File: config.mk
export PLATFORM = ihp-sg13g2
export DESIGN_NAME = sync_sample_fifo
export DESIGN_NICKNAME = d
export VERILOG_FILES = /design/src/rtl/sync_sample_fifo.sv
export SDC_FILE = /design/constraint.sdc
export NUM_CORES = 1
export LEC_CHECK = 0
export BUFFER_PORTS_ARGS = -buffer_cell sg13g2_buf_2
export CORE_ASPECT_RATIO = 1.4
export CORE_UTILIZATION = 40
export DETAILED_ROUTE_END_ITERATION = 7
export SLEW_MARGIN = 0
export SYNTH_ARGS = -nofsm -noshare
export SYNTH_HDL_FRONTEND = slang
export SYNTH_SLANG_ARGS = --single-unit
File: constraint.sdc
create_clock -name clk -period 1.9 [get_ports clk]
set_input_delay 0.285 -clock clk [delete_from_list [all_inputs] [get_ports clk]]
set_output_delay 0.285 -clock clk [all_outputs]
set_load 0.03 [all_outputs]
File: src/rtl/sync_sample_fifo.sv
// Single-clock sample FIFO with exact fill count, threshold flags, registered read
// data with a valid strobe, and sticky overflow/underflow error flags.
module sync_sample_fifo #(
  parameter int unsigned FIFO_WIDTH     = 14,
  parameter int unsigned FIFO_DEPTH     = 64,
  parameter int unsigned ALMST_FULL_TH  = 59,
  parameter int unsigned ALMST_EMPTY_TH = 5,
  localparam int unsigned CW            = $clog2(FIFO_DEPTH) + 1
) (
  input  logic                  clk,
  input  logic                  rst,
  input  logic                  wr_en,
  input  logic [FIFO_WIDTH-1:0] wr_data,
  input  logic                  rd_en,
  input  logic                  clr_err,
  output logic [FIFO_WIDTH-1:0] rd_data,
  output logic                  rd_valid,
  output logic                  fifo_full,
  output logic                  fifo_empty,
  output logic                  fifo_almst_full,
  output logic                  fifo_almst_empty,
  output logic                  fifo_above_half,
  output logic [CW-1:0]         fifo_count,
  output logic                  overflow,
  output logic                  underflow
);

  localparam int unsigned AW = $clog2(FIFO_DEPTH);

  logic [FIFO_WIDTH-1:0] ram [FIFO_DEPTH];
  logic [AW-1:0]         wr_ptr;
  logic [AW-1:0]         rd_ptr;
  logic                  wr_acc;
  logic                  rd_acc;

  // Status flags decoded straight from the registered count
  assign fifo_full        = (fifo_count == CW'(FIFO_DEPTH));
  assign fifo_empty       = (fifo_count == CW'(0));
  assign fifo_almst_full  = (fifo_count >= CW'(ALMST_FULL_TH));
  assign fifo_almst_empty = (fifo_count <= CW'(ALMST_EMPTY_TH));
  assign fifo_above_half  = (fifo_count >  CW'(FIFO_DEPTH / 2));

  assign wr_acc = wr_en & ~fifo_full;
  assign rd_acc = rd_en & ~fifo_empty;

  // Storage array: no reset so it can map onto RAM primitives
  always_ff @(posedge clk) begin
    if (wr_acc) begin
      ram[wr_ptr] <= wr_data;
    end
  end

  always_ff @(posedge clk) begin
    if (rst) begin
      wr_ptr     <= '0;
      rd_ptr     <= '0;
      fifo_count <= '0;
      rd_data    <= '0;
      rd_valid   <= 1'b0;
      overflow   <= 1'b0;
      underflow  <= 1'b0;
    end else begin
      rd_valid <= rd_acc;
      if (wr_acc) begin
        wr_ptr <= wr_ptr + AW'(1);
      end
      if (rd_acc) begin
        rd_data <= ram[rd_ptr];
        rd_ptr  <= rd_ptr + AW'(1);
      end
      case ({wr_acc, rd_acc})
        2'b10:   fifo_count <= fifo_count + CW'(1);
        2'b01:   fifo_count <= fifo_count - CW'(1);
        default: fifo_count <= fifo_count;
      endcase
      // A new fault in the same cycle takes priority over the clear
      overflow  <= (wr_en & fifo_full)  | (overflow  & ~clr_err);
      underflow <= (rd_en & fifo_empty) | (underflow & ~clr_err);
    end
  end

endmodule

==> results of run 1 <==
state kept, by name, summed over array words and instances, names as in the netlist:
name and count:
ram 896, rd_data 14, rd_valid 1, wr_ptr 6, rd_ptr 6, fifo_count 7
overflow 1, underflow 1
cells by family (layout without fill, tap and decap cells):
family / Yosys count / in the layout / synth area share [%]
AOI/OAI and AO/OA: 165 / 165 / 1.989
muxes: 1191 / 1191 / 30.69
DFF: 932 / 932 / 55.77
and+or+nand+nor: 425 / 425 / 4.637
xor gates and xnor gates: 14 / 14 / 0.2482
buffers and inverters: 390 / 808 / 6.658
other: 1 / 935 / 0.008865
what timing repair did:
item                                    4_1_cts  5_1_grt
hold buffers                                  0        4
hold endpoints to repair                      0        3
pin swaps                                     2        6
resized for setup                             4       16
endpoints found under the setup margin      131      112
setup buffers                                 3       12
gates cloned                                  0        0
final cells by class:
cell class              count  area share (%)
inverters                  13         0.07781
multi-input cells        1795           31.48
diodes                      3         0.01667
tie cells                 932           6.907
flip-flops and latches    932           46.62
repair buffers            617           6.686
clock inverters             1         0.01112
clock buffers             177           8.198
metrics by stage:
stage               cell area [sq um]  hold slack, ns  instances
global placement                89550          0.3063       4270
detailed placement              89550          0.3075       4270
finish                          97930          0.1420       4470
global route                    97920         0.02286       4467
floorplan                       88620          0.2967       4049
CTS                             97660         0.02185       4451
cells in the mapped netlist:
cell type  count
buf_4        100
o21ai_1       87
dfrbpq_1     932
nor2_2         7
nand2_1       61
mux4_1       176
nor4_1        31
buf_1        131
buf_2         61
and2_1         9
and4_1         2
nand3b_1       4
and2_2         1
a22oi_1       32
and3_1         5
buf_8         66
or3_1          6
nor3_2         3
nor2b_1       27
inv_1         10
buf_16        19
nor3_1        11
nand4_1       16
a221oi_1      11
nand3_1       28
nor4_2         5
xnor2_1        7
or2_2          2
nor2b_2        1
or4_1          4
nor2_1       127
or2_1          7
inv_2          3
nand2b_1      67
tiehi          1
a21oi_1       31
xor2_1         7
a21o_1         4
mux2_1      1015
nand2_2        1
routing by layer:
metal	vias up	share of wire [%]	track usage, %
Metal1	13960	-	-
Metal2	12520	54	21.42
Metal3	442	43	13.79
Metal4	8	2.5	0.3092
Metal5	-	0.32	0.1064
worst paths after layout:
| check | from | endpoint | cells after the start | slack, ns |
|---|---|---|---|---|
| setup / recovery | wr_ptr[2] | ram[23][3] | 6 | 0.03 |
| hold / removal | clr_err | overflow | 4 | 0.14 |
| setup reg to reg | wr_ptr[2] | ram[23][3] | 6 | 0.03 |
| hold reg to reg | ram[61][4] | ram[61][4] | 1 | 0.31 |
power by group:
group          internal [W]  switching (W)
clock                0.0136        0.00635
sequential           0.0279       0.000422
combinational       0.00375        0.00337
total                0.0452         0.0101
worst max-delay path, stage by stage, from the launching register on:
cell and delay (ns):
dfrbpq_1 0.28, and3_1 0.29, nand2_1 0.26, nor2_1 0.14
nand3_1 0.42, buf_8 0.22, mux2_1 0.14
==> implementation parameters, run 1 <==
Parameter                              Value

Status
  Outcome    finished with violations
  Failing checks    fanout limit

Worst setup path
  WP data arrival    2.17 ns
  Worst setup path category    flop to flop
  Required time at the worst-slack endpoint    2.20 ns
  Largest fanout on the critical path    8
  Critical path capture point type    flop
  Kind of start point of the critical path    flop

Place
  Port-buffer cells    47
  Post-placement setup slack    -0.3158 ns
  Post-detailed-placement half-perimeter wirelength    122,600 microns
  Final weighted congestion in routability-driven placement    0.4656

Clock network
  Clk root buf    buf_16
  Clock edge transition at the registers on the reported setup and hold paths    0.02 ns
  Number of levels the H-tree was split into    5
  Number of buffers inserted during clock tree synthesis    166
  Clock latency of the later-clocked register in the worst-skew pair    0.43 ns
  CTS Sinks    932
  Longest Clk Path Bufs    4
  CTS tree    built

STA
  Total Negative Setup Slacks    0 ns
  Final worst setup slack    0.03176 ns
  Total of endpoints with negative setup slack in the final report    0
  Max-slew violation count    0
  Final count of hold timing violations    0
  Minimum period implied by the final worst setup slack    1.868 ns
  Final worst path period share    98.33%
  Setup Skew    0.03859 ns
  Worst slew margin relative to its limit    80.90%
  Slew @ Worst Pin    0.4790 ns
  Maximum clock frequency    0.5353 GHz
  Pins over their fanout limit    2
  Unrepaired setup endpoints after global routing    yes

Cells and area
  Layout Utilization    48.09%
  Post-layout nets    4,476
  Layout Area Growth over Synthesis    19.63%
  Area taken by multi-input logic gates    30,830 sq um
  Fraction of final layout cells sized beyond drive strength 1    11.22%
  Reg area    45,660 sq um
  Commonest non-fill, non-tap cell in the layout    mux2_1
  Fill cell count    10.98k
  Top library cells by usage in the layout, fill and taps aside    1,015 x mux2_1, 932 x tiehi, 931 x dfrbpq_1

Floorplan
  Full die area    238,000 sq um
  Number of tap cells inserted    0
  Starting Density    40.20%
  Number of standard-cell rows in the floorplan    141
  X dimension of the die    417.3 microns
  I/O pins    48
  Die span in y    570.3 microns
  Placeable Area    203,600 sq um

Global routing
  Global-route wire length before repair    235,700 microns
  Remaining Overflow, GRT    0
  Vias in the first global route    28.86k
  Overall fraction of global-route tracks in use    8.755%
  Maximum number of pins on one net before global-route repair    17
  Initial antenna violation count    1

Power
  Post-layout total power    0.05535 W
  Static power due to leakage    7305 nW
  Maximum resistive drop on vdd    0.01941 V
  Areal power density over the cells    565.2 nW/um^2

Synth
  Number of register bits inferred by synthesis    932
  Cells after synthesis    3,118
  Yosys top cell area share    55.77%
  Syn_area_per_cell    26.26 sq um
  Biggest area consumer among synthesized cells    dfrbpq_1
  Mapped Area    81,870 sq um
  Top post-synthesis cells by area    dfrbpq_1 56%, mux2_1 22%, mux4_1 8.2%, buf_8 1.9%, buf_4 1.8%
  Count of synthesis-stage warnings from yosys    1
  Portion of the post-synthesis area used by sequential elements    55.77%
  Number of different library cells in the post-synthesis netlist    40

Route
  Final routed wirelength across all metal layers    162,500 microns
  Wire length on Metal4    4117 microns
  Drt via density    6.025
  First-pass iteration count of the detailed router    5
  Detailed-route DRC error count    0
  Antenna-violating nets left    0
  Drt first-iter violations    1,432
  Mean routed wirelength per cell    36.36 microns
  Wire length on Metal2    87,960 microns
  Number of vias in the routed layout    26.93k
  Metal3 wire len    69,920 microns

Min path
  Worst hold-check path type    primary input to flop

Job
  Total of max-cap violations    0
Note: power is estimated with default switching activity, not from simulation.
==> run 2, diff against run 1 <==
- clock period: 1.9 -> 1.6 ns (I/O delays scaled with it)
==> run 2 against run 1 <==
  * The flow finishes with violations (fanout limit, setup timing)
  * Cell area up 6.6%
  * Combinational power rose by 37%
  * Count of clock-buffer cells in the layout stayed put
  * Setup slack worse by 0.11 ns
  * Non-clock buffer count rose by 219
  * Utilization rose by 3.2 points
  * Sequential power up 19%
  * Sequential cell count is the same
  * Largest power group unchanged
==> implementation parameters, run 2 (synthesized netlist as in run 1, its figures left out) <==
Parameter                              Value

Worst setup path
  Kind of start point of the critical path    flop
  Worst path cell trace    nor3_2 -> nand4_1 -> buf_4 -> buf_8 -> buf_8 -> nand2_2 -> buf_2 -> nor3_2 -> buf_2 -> nand3_1 -> buf_2 -> buf_8 -> buf_16 -> mux2_1
  Crit. Startpoint    fifo_count[4]
  R2R Path End    ram[22][11]
  Delay of the slowest critical-path stage    0.19 ns (-0.23 ns)
  Count of buffer and inverter cells on the critical path    8 (+7)
  Beginning of the worst register-to-register path    fifo_count[4]
  Critical path capture point type    flop
  Worst setup path category    flop to flop
  Largest fanout on the critical path    7 (-1)
  Required time at the worst-slack endpoint    1.89 ns (-0.31 ns)
  Worst r2r path cells    14 (+8)
  Slowest-stage cell, CP    dfrbpq_2
  Worst reg-to-reg setup slack    -0.07 ns (-0.11 ns)
  WP data arrival    1.96 ns (-0.21 ns)
  Critical Path End    ram[22][11]
  Crit path depth    14 (+8)
  Cell family contributing the most delay on the critical path    buffers and inverters

Clock network
  CTS Sinks    932 (unchanged)
  Longest Clk Path Bufs    4 (unchanged)
  Clk root buf    buf_16
  CTS tree    built
  Clock latency of the later-clocked register in the worst-skew pair    0.42 ns (about the same)
  Number of buffers inserted during clock tree synthesis    166 (unchanged)
  Clock edge transition at the registers on the reported setup and hold paths    0.02 ns (about the same)
  Number of levels the H-tree was split into    5 (unchanged)

Floorplan
  I/O pins    48 (unchanged)
  Full die area    238,000 sq um (unchanged)
  Number of tap cells inserted    0 (unchanged)
  X dimension of the die    417.3 microns (unchanged)
  Starting Density    40.20% (unchanged)
  Placeable Area    203,600 sq um (unchanged)
  Number of standard-cell rows in the floorplan    141 (unchanged)
  Die span in y    570.3 microns (unchanged)

Place
  Final weighted congestion in routability-driven placement    0.4856 (+4.3%)
  Post-detailed-placement half-perimeter wirelength    125,300 microns (+2.2%)
  Port-buffer cells    47 (unchanged)
  Total instance count after detailed placement    4,378 (+2.5%)

Route
  Final routed wirelength across all metal layers    168,300 microns (+3.6%)
  Number of vias in the routed layout    27.79k (+3.2%)
  Drt via density    5.930 (-1.6%)
  Drt first-iter violations    1,521 (+6.2%)
  First-pass iteration count of the detailed router    5 (unchanged)
  Detailed-route DRC error count    0 (unchanged)
  Mean routed wirelength per cell    35.92 microns (-1.2%)
  Wire length on Metal2    91,610 microns (+4.1%)
  Metal3 wire len    72,320 microns (+3.4%)
  Wire length on Metal4    4363 microns (+6.0%)
  Antenna-violating nets left    0 (unchanged)

STA
  Maximum clock frequency    0.5975 GHz (+12%)
  Unrepaired setup endpoints after global routing    yes
  Total of endpoints with negative setup slack in the final report    67 (+67)
  Pins over their fanout limit    1 (-1)
  Worst slew margin relative to its limit    83.48% (+2.6 points)
  Total Negative Setup Slacks    -1.634 ns (-1.634 ns)
  Minimum period implied by the final worst setup slack    1.674 ns (-0.1947 ns)
  Setup Skew    0.02357 ns (-0.01503 ns)
  Max-slew violation count    0 (unchanged)
  Final worst setup slack    -0.07354 ns (-0.1053 ns)
  Final worst path period share    104.6% (+6.3 points)
  Final count of hold timing violations    0 (unchanged)
  Slew @ Worst Pin    0.4141 ns (-0.06490 ns)

Status
  Outcome    finished with violations
  Failing checks    fanout limit, setup timing

Global routing
  Maximum number of pins on one net before global-route repair    17 (unchanged)
  Remaining Overflow, GRT    0 (unchanged)
  Global-route wire length before repair    240,600 microns (+2.1%)
  Initial antenna violation count    4 (+3)
  Overall fraction of global-route tracks in use    8.935% (+0.18 points)
  Vias in the first global route    29.41k (+1.9%)

Cells and area
  Number of non-filler instances in the completed layout    4,686 (+4.8%)
  Regs by FF count    ram: 896 flops, rd_data: 14 flops, fifo_count: 7 flops
  Fill cell count    10.46k (-4.7%)
  Area taken by multi-input logic gates    31,180 sq um (+1.1%)
  Reg area    45,670 sq um (about the same)
  Register name with the most flops    ram
  Fraction of final layout cells sized beyond drive strength 1    16.58% (+5.4 points)
  Top library cells by usage in the layout, fill and taps aside    1,010 x mux2_1, 932 x tiehi, 925 x dfrbpq_1
  Max reg flops    896 (unchanged)
  Layout Area Growth over Synthesis    27.52%
  Commonest non-fill, non-tap cell in the layout    mux2_1
  Post-layout nets    4,695 (+4.9%)
  Antenna Diode Count    0 (-3)
  Layout Utilization    51.26% (+3.2 points)

Power
  Portion of total power attributed to the clock network    35.2% (-0.8 points)
  Maximum resistive drop on vdd    0.02273 V (+17%)
  Switching share of power    18.44% (+0.12 points)
  Internal cell power    0.05469 W (+21%)
  Share of power burned in registers    50.2% (-1.0 points)
  Areal power density over the cells    642.4 nW/um^2 (+14%)
  Post-layout total power    0.06706 W (+21%)
  Static power due to leakage    7095 nW (-2.9%)
  Combinational cell fraction of total power    14.5% (+1.6 points)
  Switching power    0.01237 W (+22%)

Job
  Total of max-cap violations    0 (unchanged)

Min path
  Worst Hold Path Cells    2 (-2)
  Worst hold-check path type    primary input to flop
==> run 2: cell count changes in the layout (fill, tap and decap cells not counted), moves of 17 or more <==
| cell | previous run | this run |
|---|---|---|
| buf_1 | 331 | 357 |
| buf_16 | 180 | 247 |
| buf_8 | 76 | 197 |
| nand2_1 | 54 | 32 |
| nand2_2 | 8 | 30 |
| nor2_1 | 121 | 104 |
| nor2_2 | 13 | 30 |
==> run 2: area by class of cell <==
cell class / instances / share of cell area (%)
clock inverters: 1 / 0.01043
inverters: 13 / 0.07474
multi-input cells: 1795 / 29.86
clock buffers: 177 / 7.691
flip-flops and latches: 932 / 43.75
tie cells: 932 / 6.479
repair buffers: 836 / 12.13
==> run 2: repair_timing <==
| action | 4_1_cts | 5_1_grt |
|---|---|---|
| cloned | 0 | 0 |
| pin swaps | 32 | 65 |
| gates resized for setup | 128 | 221 |
| endpoints found under the hold margin | 1 | 1 |
| setup endpoints to repair | 668 | 710 |
| setup buffers | 54 | 83 |
| hold buffers | 1 | 1 |
==> run 2: worst min path at each step <==
stage                          start    endpoint  slack [ns]
after floorplan           ram[41][4]  ram[41][4]        0.30
after detailed placement  ram[11][7]  ram[11][7]        0.31
after global routing      wr_data[1]  ram[31][1]     -0.0005
after global placement    ram[33][7]  ram[33][7]        0.31
final                     wr_data[1]  ram[31][1]        0.09
after CTS                    clr_err    overflow        0.01
==> run 2: power by group through the flow <==
stage,Sequential [W],Clock [W],Combinational (W)
finish,0.0337,0.0236,0.00975
global route,0.0338,0.0246,0.0103
CTS,0.0337,0.0237,0.00899
detailed placement,0.0339,0,0.00869
global placement,0.0339,0,0.00863
floorplan,0.0339,0,0.00614
==> run 2: metrics by stage <==
step           setup WS [ns]  hold slack (ns)  area, sq um
3_5_place_dp         -0.4455           0.3087        92090
3_3_place_gp         -0.4802           0.3060        92090
2_1_floorplan      0.0001781           0.2967        88630
4_1_cts             -0.04026          0.01274       101700
5_1_grt              -0.1385       -0.0005447       104400
6_report            -0.07354          0.08987       104400
==> run 2: routing by layer <==
metal   vias to the layer above  GRT usage [%]  share of wire [%]
Metal5                        -              0              0.025
Metal4                        8         0.1838                2.6
Metal2                    12850          21.84                 54
Metal3                      541          14.31                 43
Metal1                    14390              -                  -
==> run 3, diff against run 2 <==
- CTS_BUF_LIST: unset -> sg13g2_buf_4 sg13g2_buf_8
- SETUP_SLACK_MARGIN: unset -> 0.05
==> run 3 against run 2 <==
  * The flow still finishes with violations (fanout limit, setup timing)
  * Non-clock buffer count down 34
  * Sequential power about the same
  * Die area unchanged
  * Maximum frequency down 1.5%
  * Total power down 14%
  * Combinational power about the same
  * Critical path type unchanged
==> implementation parameters, run 3 (synthesized netlist as in run 1, its figures left out) <==
Parameter                              Value

Cells and area
  Cell area after layout    100,400 sq um (-3.8%)
  Regs by FF count    ram: 896 flops, rd_data: 14 flops, fifo_count: 7 flops
  Commonest non-fill, non-tap cell in the layout    mux2_1
  Post-layout nets    4,661 (-0.72%)
  Register name with the most flops    ram
  Layout Utilization    49.31% (-2.0 points)
  Layout Area Growth over Synthesis    22.66%
  Max reg flops    896 (unchanged)
  Fill cell count    10.81k (+3.4%)
  Fraction of final layout cells sized beyond drive strength 1    17.26% (+0.68 points)
  Top library cells by usage in the layout, fill and taps aside    1,008 x mux2_1, 932 x tiehi, 921 x dfrbpq_1

Route
  Number of vias in the routed layout    27.69k (-0.33%)
  First-pass iteration count of the detailed router    5 (unchanged)
  Drt via density    5.952 (+0.37%)
  Mean routed wirelength per cell    35.81 microns (-0.32%)
  Drt first-iter violations    1,459 (-4.1%)
  Antenna-violating nets left    0 (unchanged)
  Wire length on Metal2    91,280 microns (-0.36%)
  Final routed wirelength across all metal layers    166,600 microns (-1.0%)
  Wire length on Metal4    3812 microns (-13%)
  Metal3 wire len    71,440 microns (-1.2%)
  Detailed-route DRC error count    0 (unchanged)

STA
  Setup Skew    0.01702 ns (-0.006547 ns)
  Max-slew violation count    0 (unchanged)
  Maximum clock frequency    0.5889 GHz (-1.5%)
  Worst slew margin relative to its limit    80.43% (-3.1 points)
  Final worst setup slack    -0.09823 ns (-0.02469 ns)
  Final count of hold timing violations    0 (unchanged)
  Unrepaired setup endpoints after global routing    yes
  Minimum period implied by the final worst setup slack    1.698 ns (+0.02469 ns)
  Pins over their fanout limit    1 (unchanged)
  Final worst path period share    106.1% (+1.5 points)
  Total of endpoints with negative setup slack in the final report    392 (+490%)
  Slew @ Worst Pin    0.4907 ns (+0.07657 ns)

Floorplan
  Die span in y    570.3 microns (unchanged)
  Starting Density    40.20% (unchanged)
  Number of standard-cell rows in the floorplan    141 (unchanged)
  Placeable Area    203,600 sq um (unchanged)
  X dimension of the die    417.3 microns (unchanged)
  I/O pins    48 (unchanged)
  Full die area    238,000 sq um (unchanged)
  Number of tap cells inserted    0 (unchanged)

Power
  Portion of total power attributed to the clock network    24.7% (-11 points)
  Areal power density over the cells    576.4 nW/um^2 (-10%)
  Share of power burned in registers    58.0% (+7.8 points)
  Static power due to leakage    7213 nW (+1.7%)
  Switching share of power    19.05% (+0.60 points)
  Maximum resistive drop on vdd    0.02724 V (+20%)
  Combinational cell fraction of total power    17.3% (+2.8 points)
  Switching power    0.01103 W (-11%)
  Internal cell power    0.04685 W (-14%)

Place
  Port-buffer cells    47 (unchanged)
  Cell area after placement    91,210 sq um (-0.95%)
  Final weighted congestion in routability-driven placement    0.4725 (-2.7%)
  Post-detailed-placement half-perimeter wirelength    124,700 microns (-0.51%)

Global routing
  Global-route wire length before repair    238,500 microns (-0.89%)
  Vias in the first global route    28.99k (-1.4%)
  Remaining Overflow, GRT    0 (unchanged)
  Initial antenna violation count    3 (-1)
  Overall fraction of global-route tracks in use    8.839% (-0.096 points)
  Maximum number of pins on one net before global-route repair    17 (unchanged)

Clock network
  Clock edge transition at the registers on the reported setup and hold paths    0.03 ns (about the same)
  Clk root buf    buf_8
  CTS tree    built
  Number of buffers inserted during clock tree synthesis    166 (unchanged)
  Number of levels the H-tree was split into    5 (unchanged)
  Longest Clk Path Bufs    4 (unchanged)
  Clock latency of the later-clocked register in the worst-skew pair    0.47 ns (+0.05 ns)
  CTS Sinks    932 (unchanged)

Worst setup path
  R2R Path End    ram[9][3]
  Crit. Startpoint    fifo_count[3]
  Worst r2r path cells    11 (-3)
  Worst setup path category    flop to flop
  WP data arrival    2.05 ns (+0.09 ns)
  Required time at the worst-slack endpoint    1.95 ns (+0.06 ns)
  Kind of start point of the critical path    flop
  Critical Path End    ram[9][3]
  Beginning of the worst register-to-register path    fifo_count[3]
  Critical path capture point type    flop
  Worst reg-to-reg setup slack    -0.1 ns (-0.02 ns)
  Largest fanout on the critical path    8 (+1)

Status
  Failing checks    fanout limit, setup timing
  Outcome    finished with violations

Min path
  Worst Hold Path Cells    2 (unchanged)
  Worst hold-check path type    primary input to flop

Job
  Total of max-cap violations    0 (unchanged)
run 3: changes by cell type in the layout (fill, tap and decap cells not counted), sizes merged:
| cell | delta |
|---|---|
| buf | -36 |
| dlygate4sd3 | +2 |
| antennanp | +1 |
run 3: layout make-up:
class                      instances  area (sq um)  share of cell area, %
tie                              932          6764                  6.736
multi-input combinational       1795         31250                  31.12
sequential                       932         45680                  45.49
inverter                          13         88.91                0.08853
clock buffer                     177          4175                  4.157
clock inverter                     1         10.89                0.01084
antenna                            1         5.443               0.005420
timing repair buffer             802         12450                  12.40
run 3: power by group through the flow:
stage	Clock, W	Sequential, W	Combinational, W
5_1_grt	0.0153	0.0336	0.0106
6_report	0.0143	0.0336	0.0100
4_1_cts	0.0144	0.0336	0.00912
2_1_floorplan	0	0.0339	0.00614
3_5_place_dp	0	0.0339	0.00871
3_3_place_gp	0	0.0339	0.00864
run 3: how the worst min path moves through the flow:
| stage | to | from |
|---|---|---|
| 4_1_cts | ram[0][7] | wr_data[7] |
| 6_report | ram[0][7] | wr_data[7] |
| 3_5_place_dp | ram[7][1] | ram[7][1] |
| 3_3_place_gp | ram[59][4] | ram[59][4] |
| 5_1_grt | ram[7][7] | wr_data[7] |
| 2_1_floorplan | ram[41][4] | ram[41][4] |
run 3: metrics by stage:
step | std cells | hold WS, ns | power (W) | setup TNS (ns) | worst slack [ns]
2_1_floorplan | 4049 | 0.2967 | 0.04003 | 0 | 0.05080
3_3_place_gp | 4317 | 0.3060 | 0.04252 | -0.5057 | -0.1440
3_5_place_dp | 4318 | 0.3074 | 0.04259 | -1.082 | -0.09819
4_1_cts | 4552 | 0.008384 | 0.05709 | -1.763 | -0.03657
5_1_grt | 4652 | 0.01714 | 0.05949 | -57.35 | -0.1689
6_report | 4653 | 0.07214 | 0.05789 | -10.95 | -0.09823
run 3: metal layers:
metal | up-vias | global-route usage, % | part of all wire (%)
Metal1 | 14350 | - | -
Metal5 | - | 0 | 0.047
Metal4 | 4 | 0 | 2.3
Metal3 | 453 | 14.06 | 43
Metal2 | 12880 | 21.90 | 55
run 3: critical path, cell delays in order, from the launching register on:
cell and delay [ns]:
dfrbpq_2 0.19, nor3_2 0.14, nand4_1 0.24, buf_8 0.15, buf_8 0.08, and2_2 0.13, buf_1 0.10, nand3_1 0.10
nor2_2 0.12, buf_2 0.11, buf_8 0.09, mux2_1 0.14
run 3: what timing repair did:
action | in CTS | in global routing
setup endpoints to repair | 305 | 710
hold endpoints to repair | 2 | 0
hold buffers | 4 | 0
resized for setup | 178 | 232
setup buffers | 53 | 101
pin swaps | 19 | 54
